--- config.mk ---
export PLATFORM = ihp-sg13g2
export DESIGN_NAME = serial_subtractor
export DESIGN_NICKNAME = d
export VERILOG_FILES = /design/src/rtl/serial_subtractor_pkg.sv /design/src/rtl/serial_subtractor_bitsub.sv /design/src/rtl/serial_subtractor.sv
export SDC_FILE = /design/constraint.sdc
export NUM_CORES = 1
export LEC_CHECK = 0
export BUFFER_PORTS_ARGS = -buffer_cell sg13g2_buf_2
export CORE_MARGIN = 22
export CORE_UTILIZATION = 50
export DETAILED_ROUTE_END_ITERATION = 7
export HOLD_SLACK_MARGIN = 0.12
export MAX_ROUTING_LAYER = Metal4
export PLACE_DENSITY = 0.8
export SYNTH_ARGS = -nofsm -noshare
export SYNTH_HDL_FRONTEND = slang
export SYNTH_HIERARCHICAL = 1
export SYNTH_SLANG_ARGS = --single-unit
--- constraint.sdc ---
create_clock -name clk -period 0.95 [get_ports clk]
set_input_delay 0 -clock clk [delete_from_list [all_inputs] [get_ports clk]]
set_output_delay 0 -clock clk [all_outputs]
set_load 0.1 [all_outputs]
--- src/rtl/serial_subtractor_pkg.sv ---
// Shared definitions for the bit-serial subtractor: FSM state encoding and default width.
package serial_subtractor_pkg;

  localparam int unsigned DEFAULT_WIDTH = 8;

  typedef enum logic [1:0] {
    ST_IDLE = 2'd0,
    ST_RUN  = 2'd1,
    ST_DONE = 2'd2
  } state_t;

endpackage

--- src/rtl/serial_subtractor_bitsub.sv ---
// One-bit full subtractor cell: D = A - B - BI, with borrow out BO.
module bitsub (
  input  logic A,
  input  logic B,
  input  logic BI,
  output logic D,
  output logic BO
);

  assign D  = A ^ B ^ BI;
  assign BO = (~A & B) | (~(A ^ B) & BI);

endmodule

--- src/rtl/serial_subtractor.sv ---
// Bit-serial WIDTH-bit subtractor (diff = a - b), one bit per clock, LSB first,
// with start/done handshake and borrow/overflow/zero flags.
module serial_subtractor
  import serial_subtractor_pkg::*;
#(
  parameter int unsigned WIDTH = DEFAULT_WIDTH
) (
  input  logic             clk,
  input  logic             rst_n,
  input  logic             start,
  input  logic [WIDTH-1:0] a,
  input  logic [WIDTH-1:0] b,
  output logic             busy,
  output logic             done,
  output logic [WIDTH-1:0] diff,
  output logic             borrow,
  output logic             ovf,
  output logic             zero
);

  localparam int unsigned CNT_W = $clog2(WIDTH + 1);

  state_t             r_state;
  state_t             w_state_nxt;
  logic [WIDTH-1:0]   r_sh_a;
  logic [WIDTH-1:0]   r_sh_b;
  logic [WIDTH-1:0]   r_res;
  logic [CNT_W-1:0]   r_cnt;
  logic               r_bin;
  logic [WIDTH-1:0]   r_diff;
  logic               r_borrow;
  logic               r_ovf;
  logic               r_zero;

  logic               w_d;
  logic               w_bo;
  logic               w_last;
  logic [WIDTH-1:0]   w_res_nxt;

  bitsub u_bitsub (
    .A  (r_sh_a[0]),
    .B  (r_sh_b[0]),
    .BI (r_bin),
    .D  (w_d),
    .BO (w_bo)
  );

  assign w_last    = (r_cnt == CNT_W'(WIDTH - 1));
  assign w_res_nxt = {w_d, r_res[WIDTH-1:1]};

  always_ff @(posedge clk or negedge rst_n) begin
    if (!rst_n) r_state <= ST_IDLE;
    else        r_state <= w_state_nxt;
  end

  always_comb begin
    w_state_nxt = r_state;
    case (r_state)
      ST_IDLE: if (start)  w_state_nxt = ST_RUN;
      ST_RUN:  if (w_last) w_state_nxt = ST_DONE;
      ST_DONE: w_state_nxt = ST_IDLE;
      default: w_state_nxt = ST_IDLE;
    endcase
  end

  always_ff @(posedge clk or negedge rst_n) begin
    if (!rst_n) begin
      r_sh_a   <= '0;
      r_sh_b   <= '0;
      r_res    <= '0;
      r_cnt    <= '0;
      r_bin    <= 1'b0;
      r_diff   <= '0;
      r_borrow <= 1'b0;
      r_ovf    <= 1'b0;
      r_zero   <= 1'b0;
    end else begin
      case (r_state)
        ST_IDLE: begin
          if (start) begin
            r_sh_a <= a;
            r_sh_b <= b;
            r_cnt  <= '0;
            r_bin  <= 1'b0;
          end
        end
        ST_RUN: begin
          r_sh_a <= r_sh_a >> 1;
          r_sh_b <= r_sh_b >> 1;
          r_res  <= w_res_nxt;
          r_bin  <= w_bo;
          r_cnt  <= r_cnt + 1'b1;
          if (w_last) begin
            // On the last bit the operand LSBs are the captured sign bits and w_d is diff's MSB.
            r_diff   <= w_res_nxt;
            r_borrow <= w_bo;
            r_ovf    <= (r_sh_a[0] ^ r_sh_b[0]) & (r_sh_a[0] ^ w_d);
            r_zero   <= (w_res_nxt == '0);
          end
        end
        default: ;
      endcase
    end
  end

  assign busy   = (r_state != ST_IDLE);
  assign done   = (r_state == ST_DONE);
  assign diff   = r_diff;
  assign borrow = r_borrow;
  assign ovf    = r_ovf;
  assign zero   = r_zero;

endmodule

==> flow_summary.ini, run 1 <==
[outcome]
outcome = complete, no violations

[power_and_ir_drop]
p_leak_nw = 165.6
peakVddDrop_mv = 15.51
netSwitchingFraction_pct = 32.09
pwr-share-clk_pct = 10.1
finalPower_mw = 7.552
seq_power_share_pct = 49.8
combPwrFrac_pct = 40.1
switchingPower_mw = 2.424
cellPowerDensity_mw_per_mm2 = 1691
internal_power_mw = 5.128

[timing]
hold_viol_final = 0
period_needed_ns = 0.9500
rsz0062_at_grt = yes
finalClockSkew_ns = 0.004703
fmax_mhz = 1053
setup_viol = 0
drv_slew = 0
holdWs_ns = 0.1538
drv_fanout = 0
max_slew.worst_pin.slew_ns = 0.2203
period_share_pct = 100.0
max_slew_margin_pct = 91.21

[placement]
gp_congestion = 0.6526
port-buffer-count = 31
hpwl_um = 4626

[floorplan]
initial_core_util_pct = 52.60
die_w_um = 127.0
io_pins = 32
die_h_um = 127.0
dieArea_mm2 = 0.01614
nWellTaps = 0
core_mm2 = 0.006554
row_count = 21

[critical_path]
worstSetupStartpoint = r_sh_b[0]$_DFFE_PN0P_
crit_path_max_fanout = 4
r2r-start = r_sh_b[0]$_DFFE_PN0P_
critPathKind = register to register
worst_setup_path_end_kind = register
worstSetupStartpointType = register
cp.arrival_ns = 1.06
required_ns = 1.06

[cells_and_area]
drive_gt1_share_pct = 24.41
syn_to_final_growth_pct = 29.58
final_cell_mix = dfrbpq_1, buf_2, mux2_1
antenna_cells = 0
nets = 268

[grt]
antenna_found_initial = 0
grt_use_total_pct = 7.930
grt_pass1_wl_um = 10070
grt_max_degree = 9
first_global_vias = 1542
gr-total-overflow = 0

[clock_tree]
htree_levels = 3
clock_latency_ns = 0.23
clockBufferDepth = 2
cts_buffers = 9
cts.sinks = 41
clkTransAtPathRegs_ns = 0.05
cts_tree = built
cts_root_buf = buf_4

[drt]
via_count = 1462
firstDrtPassIters = 4
drc = 0
dr_wl_metal3_um = 2436
wl_um = 6251
final_antenna_net_count = 0
drtIter0Drc = 83
drt-vias-per-instance = 5.756
wl_metal4_um = 120
top_layer_used = Metal4
metal2Wirelength_um = 3695
wire_per_inst_um = 24.61

[yosys]
netlist_area_mm2 = 0.003447
syn_area_per_cell_um2 = 21.15
yosysWarnings = 4
ys_seq_area_share_pct = 58.27
synth_cell_types = 23
ys_seq_elements = 41
syn_inst = 163
synth_nets = 182

[run]
max-cap-violations = 0

[min_path]
hold_path_class = input port to async pin
## metal layers
metal / global-route usage (%) / vias to the layer above
Metal1: - / 785
Metal2: 15.39 / 654
Metal3: 8.176 / 23
Metal4: 0.1477 / 0
Metal5: - / -
## worst paths after layout
path / depth (start not counted) / end / slack [ns]
min reg2reg: 2 / r_sh_b[5]$_DFFE_PN0P_ / 0.31
max reg2reg: 6 / zero$_DFFE_PN0P_ / 0.00002
max: 6 / zero$_DFFE_PN0P_ / 0.00002
min: 2 / r_sh_a[7]$_DFFE_PN0P_ / 0.15
min in group clk: 2 / r_sh_b[5]$_DFFE_PN0P_ / 0.31
max in group asynchronous: 2 / r_state[1]$_DFFE_PN0P_ / 0.68
## stage by stage
stage	std cells	utilization, %	TNS (ns)	setup WS (ns)	instance area, um^2
6_report	254	68.16	0	0.00002287	4467
3_5_place_dp	215	58.94	0	0.02168	3863
5_1_grt	254	68.16	-0.2313	-0.07169	4467
2_1_floorplan	163	-	0	0.005548	3453
4_1_cts	252	66.75	-0.009270	-0.006471	4375
3_3_place_gp	215	58.94	0	0.05116	3863
## kinds of logic after synthesis
kind of cell	Yosys count	share of synthesized area, %
buffers and inverters	16	4.579
DFF	41	58.27
AOI/OAI and AO/OA	40	11.04
xor gates and xnor gates	2	0.8422
and+or+nand+nor	33	8.948
muxes	31	16.32
## power by group through the flow
| stage | sequential (mW) | combinational (mW) | clock [mW] |
|---|---|---|---|
| 3_5_place_dp | 3.75 | 2.75 | 0 |
| 2_1_floorplan | 4.37 | 1.49 | 0 |
| 6_report | 3.76 | 3.03 | 0.759 |
| 5_1_grt | 3.82 | 3.23 | 0.849 |
| 4_1_cts | 3.74 | 2.95 | 0.786 |
| 3_3_place_gp | 3.72 | 2.64 | 0 |
## synth_stat cells
cell,number,share of area [%]
a21oi_1,1,0.26
a22oi_1,10,3.1
and2_1,1,0.26
buf_1,7,1.5
buf_2,1,0.26
buf_4,2,0.84
buf_8,2,1.4
dfrbpq_1,41,58
inv_1,4,0.63
mux2_1,31,16
nand2_1,4,0.84
nand2b_1,1,0.26
nand2b_2,1,0.42
nand3_1,2,0.53
nand3b_1,2,0.74
nor2_1,4,0.84
nor2b_1,11,2.9
nor3_1,1,0.26
nor3_2,1,0.47
nor4_1,2,0.63
o21ai_1,29,7.6
or2_1,3,0.79
xnor2_1,2,0.84
## sequential cells by signal, indices dropped and copies added, names as in the netlist
signal   flops
borrow       1
diff         8
ovf          1
r_bin        1
r_cnt        4
r_res        7
r_sh_a       8
r_sh_b       8
r_state      2
zero         1
## final cells by class
type | instances | area, um^2
Sequential cell | 41 | 2019
Inverter | 4 | 21.77
Clock buffer | 9 | 130.6
Fill cell | 306 | 2087
Multi-Input combinational cell | 106 | 1295
Timing Repair Buffer | 87 | 961.6
Clock inverter | 7 | 38.10
## worst max-delay path: stages, from the launching register on
cell	delay [ns]
dfrbpq_2	0.19
xnor2_1	0.09
xnor2_1	0.15
buf_1	0.10
nor4_2	0.09
and2_1	0.11
mux2_1	0.09
## timing repair
item	4_1_cts	5_1_grt
setup endpoints to repair	3	21
resized for setup	7	15
hold buffers	17	0
pin swaps	1	5
hold endpoints to repair	16	0
setup buffers	4	3
Power figures use the tool's default switching activity.
==> inputs of run 2 (changes only) <==
--- a/config.mk
+++ b/config.mk
@@ -7,11 +7,12 @@
 export LEC_CHECK = 0
 export BUFFER_PORTS_ARGS = -buffer_cell sg13g2_buf_2
 export CORE_MARGIN = 22
-export CORE_UTILIZATION = 50
+export CORE_UTILIZATION = 52
+export CTS_BUF_LIST = sg13g2_buf_4 sg13g2_buf_8
 export DETAILED_ROUTE_END_ITERATION = 7
 export HOLD_SLACK_MARGIN = 0.12
 export MAX_ROUTING_LAYER = Metal4
-export PLACE_DENSITY = 0.8
+export PLACE_DENSITY = 0.82
 export SYNTH_ARGS = -nofsm -noshare
 export SYNTH_HDL_FRONTEND = slang
 export SYNTH_HIERARCHICAL = 1
==> flow_summary.ini, run 2 (synthesis results as in run 1) <==
[outcome]
outcome = complete, no violations

[timing]
max_slew.worst_pin.slew_ns = 0.2375
drv_slew = 0
timing.final.ws_setup_ns = 0.003871
rsz0062_at_grt = yes
holdWs_ns = 0.1510
max_slew_margin_pct = 90.53
drv_fanout = 0
hold_viol_final = 0
setup_viol = 0
fmax_mhz = 1057
period_share_pct = 99.59
finalClockSkew_ns = 0.003965
period_needed_ns = 0.9461

[placement]
port-buffer-count = 31
gp_congestion = 0.6414
hpwl_um = 4652
pre_cts_ws_ns = 0.02077

[drt]
dr_wl_metal3_um = 2545
wl_metal4_um = 218
final_antenna_net_count = 0
wire_per_inst_um = 25.38
drc = 0
drtIter0Drc = 71
drt-vias-per-instance = 6.196
metal2Wirelength_um = 3581
wl_um = 6345
via_count = 1549
firstDrtPassIters = 4

[critical_path]
cp.arrival_ns = 1.06
path_cells = nand2b_2 > nor3_2 > buf_2 > mux2_1
worst_setup_path_end_kind = register
cp_top_family = simple AND/OR/NAND/NOR gates
critPathKind = register to register
crit_path_max_fanout = 4
slowest_stage = dfrbpq_2
crit_buf_inv = 1
required_ns = 1.06
worstSetupStartpointType = register
slowest_delay_ns = 0.20

[power_and_ir_drop]
p_leak_nw = 159.1
seq_power_share_pct = 50.1
pwr-share-clk_pct = 10.3
peakVddDrop_mv = 7.362
combPwrFrac_pct = 39.5
cellPowerDensity_mw_per_mm2 = 1663
netSwitchingFraction_pct = 32.02
switchingPower_mw = 2.382
internal_power_mw = 5.058

[cells_and_area]
seqCellArea_mm2 = 0.002018
syn_to_final_growth_pct = 29.79
final_cell_mix = dfrbpq_1, buf_2, mux2_1
n_fill_cell = 287
nets = 264
multiInputGateArea_mm2 = 0.001295
drive_gt1_share_pct = 24.40
antenna_cells = 0

[floorplan]
io_pins = 32
die_w_um = 125.4
dieArea_mm2 = 0.01573
core_mm2 = 0.006439
nWellTaps = 0
die_h_um = 125.4
initial_core_util_pct = 53.54
row_count = 21

[grt]
antenna_found_initial = 0
first_global_vias = 1558
grt_max_degree = 9
gr-total-overflow = 0
grt_pass1_wl_um = 10000
grt_use_total_pct = 8.075

[clock_tree]
cts_buffers = 9
clock_latency_ns = 0.23
clkTransAtPathRegs_ns = 0.04
htree_levels = 3
clockBufferDepth = 2
cts.sinks = 41
cts_tree = built
cts_root_buf = buf_4

[run]
max-cap-violations = 0

[min_path]
hold_path_class = input port to register
-- run 2: cell types whose count changed in the layout (fill, tap and decap cells not counted) --
| cell | delta |
|---|---|
| dlygate4sd3_1 | +1 |
| buf_16 | +2 |
| buf_2 | +1 |
| buf_1 | -5 |
| buf_8 | -3 |
| dfrbpq_2 | -1 |
| dfrbpq_1 | +1 |
-- run 2: power by group through the flow --
stage	combinational (mW)	sequential, mW	clock, mW
final	2.94	3.73	0.768
after global routing	3.13	3.79	0.838
after CTS	2.87	3.73	0.779
after detailed placement	2.78	3.75	0
after global placement	2.69	3.72	0
after floorplan	1.49	4.37	0
-- run 2: worst reg2reg max path, delay by kind of cell, from the launching register on --
family,cells,stage delay [ns]
simple gates,2,0.32
mux,1,0.16
flops,1,0.20
buf+inv,1,0.15
-- run 2: path summary, 6_finish.rpt --
path,cells after the start,slack [ns],start,to
max,4,0.004,r_state[1]$_DFFE_PN0P_,diff[2]$_DFFE_PN0P_
min,4,0.15,start,r_sh_b[5]$_DFFE_PN0P_
max reg2reg,4,0.004,r_state[1]$_DFFE_PN0P_,diff[2]$_DFFE_PN0P_
min reg2reg,2,0.30,r_sh_a[1]$_DFFE_PN0P_,r_sh_a[1]$_DFFE_PN0P_
max in group asynchronous,4,0.25,rst_n,r_res[3]$_DFFE_PN0P_
min in group asynchronous,2,0.38,rst_n,r_sh_a[4]$_DFFE_PN0P_
-- run 2: routing by layer --
metal	GRT usage [%]	up-vias	share of wire [%]
Metal1	-	783	-
Metal2	15.65	725	56
Metal3	8.292	41	40
Metal4	0.2111	0	3.4
Metal5	-	-	0
-- run 2: cell type report --
type	count	area share, %
Sequential cell	41	45.09
Multi-Input combinational cell	106	28.95
Timing Repair Buffer	83	21.70
Clock buffer	9	2.920
Clock inverter	7	0.8516
Inverter	4	0.4866
-- run 2: timing repair --
item / CTS / global route
setup buffers: 0 / 4
endpoints found under the setup margin: 2 / 32
pin swaps: 0 / 5
hold endpoints to repair: 25 / 0
hold buffers: 18 / 0
cloned: 0 / 0
gates resized for setup: 5 / 13
-- run 2: per-stage QoR --
step / instance area [um^2] / power [mW] / utilization (%) / TNS, ns / instances
5_1_grt: 4474 / 7.765 / 69.48 / -0.2045 / 250
4_1_cts: 4398 / 7.375 / 68.30 / 0 / 246
3_3_place_gp: 3910 / 6.403 / 60.72 / 0 / 212
6_report: 4474 / 7.440 / 69.48 / 0 / 250
3_5_place_dp: 3910 / 6.532 / 60.72 / 0 / 212
2_1_floorplan: 3453 / 5.856 / - / 0 / 163
==> inputs of run 3 (changes only) <==
--- a/config.mk
+++ b/config.mk
@@ -7,12 +7,12 @@
 export LEC_CHECK = 0
 export BUFFER_PORTS_ARGS = -buffer_cell sg13g2_buf_2
 export CORE_MARGIN = 22
-export CORE_UTILIZATION = 52
+export CORE_UTILIZATION = 60
 export CTS_BUF_LIST = sg13g2_buf_4 sg13g2_buf_8
 export DETAILED_ROUTE_END_ITERATION = 7
 export HOLD_SLACK_MARGIN = 0.12
 export MAX_ROUTING_LAYER = Metal4
-export PLACE_DENSITY = 0.82
+export PLACE_DENSITY = 0.89
 export SYNTH_ARGS = -nofsm -noshare
 export SYNTH_HDL_FRONTEND = slang
 export SYNTH_HIERARCHICAL = 1
==> constraint.sdc (replaced) <==
create_clock -name clk -period 1.1 [get_ports clk]
set_input_delay 0 -clock clk [delete_from_list [all_inputs] [get_ports clk]]
set_output_delay 0 -clock clk [all_outputs]
set_load 0.1 [all_outputs]
==> flow_summary.ini, run 3 (synthesis results as in run 1) <==
[outcome]
outcome = complete, no violations

[critical_path]
critPathKind = register to register
crit_path_max_fanout = 6
cp_top_family = XOR/XNOR gates
reg2reg_depth = 6
rr_endpoint = ovf$_DFFE_PN0P_
worstSetupStartpoint = r_sh_b[0]$_DFFE_PN0P_
reg2reg_slack_ns = 0.008
path_cells = xnor2_1 > xnor2_1 > buf_1 > nand3b_1 > o21ai_1 > mux2_1
r2r-start = r_sh_b[0]$_DFFE_PN0P_
cp_num_cells = 6
worst_setup_path_end_kind = register
cp.arrival_ns = 1.20
worstSetupStartpointType = register
cp-endpoint = ovf$_DFFE_PN0P_
required_ns = 1.21
crit_buf_inv = 1
slowest_delay_ns = 0.25
slowest_stage = dfrbpq_1
cpMostUsedCell = xnor2_1

[min_path]
hold_path_class = register to register

[cells_and_area]
nets = 252
final_area_mm2 = 0.004251
antenna_cells = 0
final_cell_mix = dfrbpq_1, buf_2, mux2_1
drive_gt1_share_pct = 21.85
n_fill_cell = 195
syn_to_final_growth_pct = 23.32
instances_no_fill = 238
final_common_cell = dfrbpq_1

[placement]
place_area_mm2 = 0.003752
pre_cts_ws_ns = 0.05738
dp.cells = 201
gp_congestion = 0.6622
port-buffer-count = 31
hpwl_um = 4417

[timing]
drv_fanout = 0
period_needed_ns = 1.092
setup_viol = 0
timing.final.ws_setup_ns = 0.007889
finalClockSkew_ns = 0.002869
max_slew.worst_pin.slew_ns = 0.2401
drv_slew = 0
holdWs_ns = 0.3024
period_share_pct = 99.28
max_slew_margin_pct = 90.42
fmax_mhz = 915.7
hold_viol_final = 0

[clock_tree]
htree_levels = 3
cts_tree = built
clkTransAtPathRegs_ns = 0.04
cts_buffers = 9
clockBufferDepth = 2
cts_root_buf = buf_4
clock_latency_ns = 0.22
cts.sinks = 41

[run]
max-cap-violations = 0

[floorplan]
die_w_um = 119.8
die_h_um = 119.8
core_mm2 = 0.005412
row_count = 19
dieArea_mm2 = 0.01435
io_pins = 32
initial_core_util_pct = 63.69
nWellTaps = 0

[drt]
via_count = 1489
wire_per_inst_um = 25.75
drtIter0Drc = 88
firstDrtPassIters = 4
drt-vias-per-instance = 6.256
final_antenna_net_count = 0
drc = 0
wl_um = 6129

[grt]
grt_use_total_pct = 8.610
gr-total-overflow = 0
grt_max_degree = 9
first_global_vias = 1455
grt_pass1_wl_um = 9633
antenna_found_initial = 0

[power_and_ir_drop]
p_leak_nw = 108.8
cellPowerDensity_mw_per_mm2 = 1475
finalPower_mw = 6.271
peakVddDrop_mv = 10.04
run 3: cell types whose count changed in the layout (fill, tap and decap cells not counted), moves of 2 or more:
| cell | before | now |
|---|---|---|
| buf_1 | 22 | 13 |
| dfrbpq_1 | 36 | 41 |
| buf_8 | 3 | 0 |
| buf_16 | 2 | 0 |
| dfrbpq_2 | 5 | 0 |
run 3: final cells by class:
cell class / count / area, um^2 / share of cell area [%]
Timing Repair Buffer: 71 / 767.5 / 18.05
Inverter: 4 / 21.77 / 0.5122
Sequential cell: 41 / 2009 / 47.25
Clock inverter: 7 / 38.10 / 0.8963
Multi-Input combinational cell: 106 / 1285 / 30.22
Clock buffer: 9 / 130.6 / 3.073
run 3: how the worst min path moves through the flow:
| stage | start | endpoint | slack (ns) | cells after the start |
|---|---|---|---|---|
| after floorplan | rst_n | borrow$_DFFE_PN0P_ | 0.1 | 0 |
| after global placement | a[7] | r_sh_a[7]$_DFFE_PN0P_ | 0.21 | 3 |
| after detailed placement | rst_n | r_sh_a[1]$_DFFE_PN0P_ | 0.24 | 1 |
| after CTS | r_sh_b[4]$_DFFE_PN0P_ | r_sh_b[4]$_DFFE_PN0P_ | 0.30 | 2 |
| after global routing | r_sh_a[3]$_DFFE_PN0P_ | r_sh_a[3]$_DFFE_PN0P_ | 0.32 | 2 |
| final | r_sh_b[4]$_DFFE_PN0P_ | r_sh_b[4]$_DFFE_PN0P_ | 0.30 | 2 |
run 3: what timing repair did:
item / CTS / global route
pin swaps: 0 / 2
hold endpoints to repair: 21 / 0
setup buffers: 0 / 3
endpoints found under the setup margin: 1 / 12
hold buffers: 18 / 0
gates resized for setup: 1 / 3
run 3: worst reg2reg max path, stage by stage (launching register included):
cell,delay [ns]
dfrbpq_1,0.25
xnor2_1,0.13
xnor2_1,0.21
buf_1,0.13
nand3b_1,0.10
o21ai_1,0.06
mux2_1,0.10
run 3: power breakdown:
| part | switching (mW) | internal (mW) |
|---|---|---|
| clock | 0.330 | 0.319 |
| combinational | 1.37 | 0.990 |
| sequential | 0.324 | 2.93 |
| total | 2.03 | 4.24 |
run 3: stage by stage:
stage	utilization [%]	TNS (ns)
floorplan	-	0
global placement	69.33	0
detailed placement	69.33	0
CTS	77.98	0
global route	78.55	-0.05411
finish	78.55	0
run 3: routing by layer:
| metal | global-route usage, % | vias up | routed length, um |
|---|---|---|---|
| Metal1 | - | 751 | - |
| Metal2 | 17.72 | 693 | 3364 |
| Metal3 | 8.237 | 45 | 2516 |
| Metal4 | 0 | 0 | 249 |
| Metal5 | - | - | 0 |
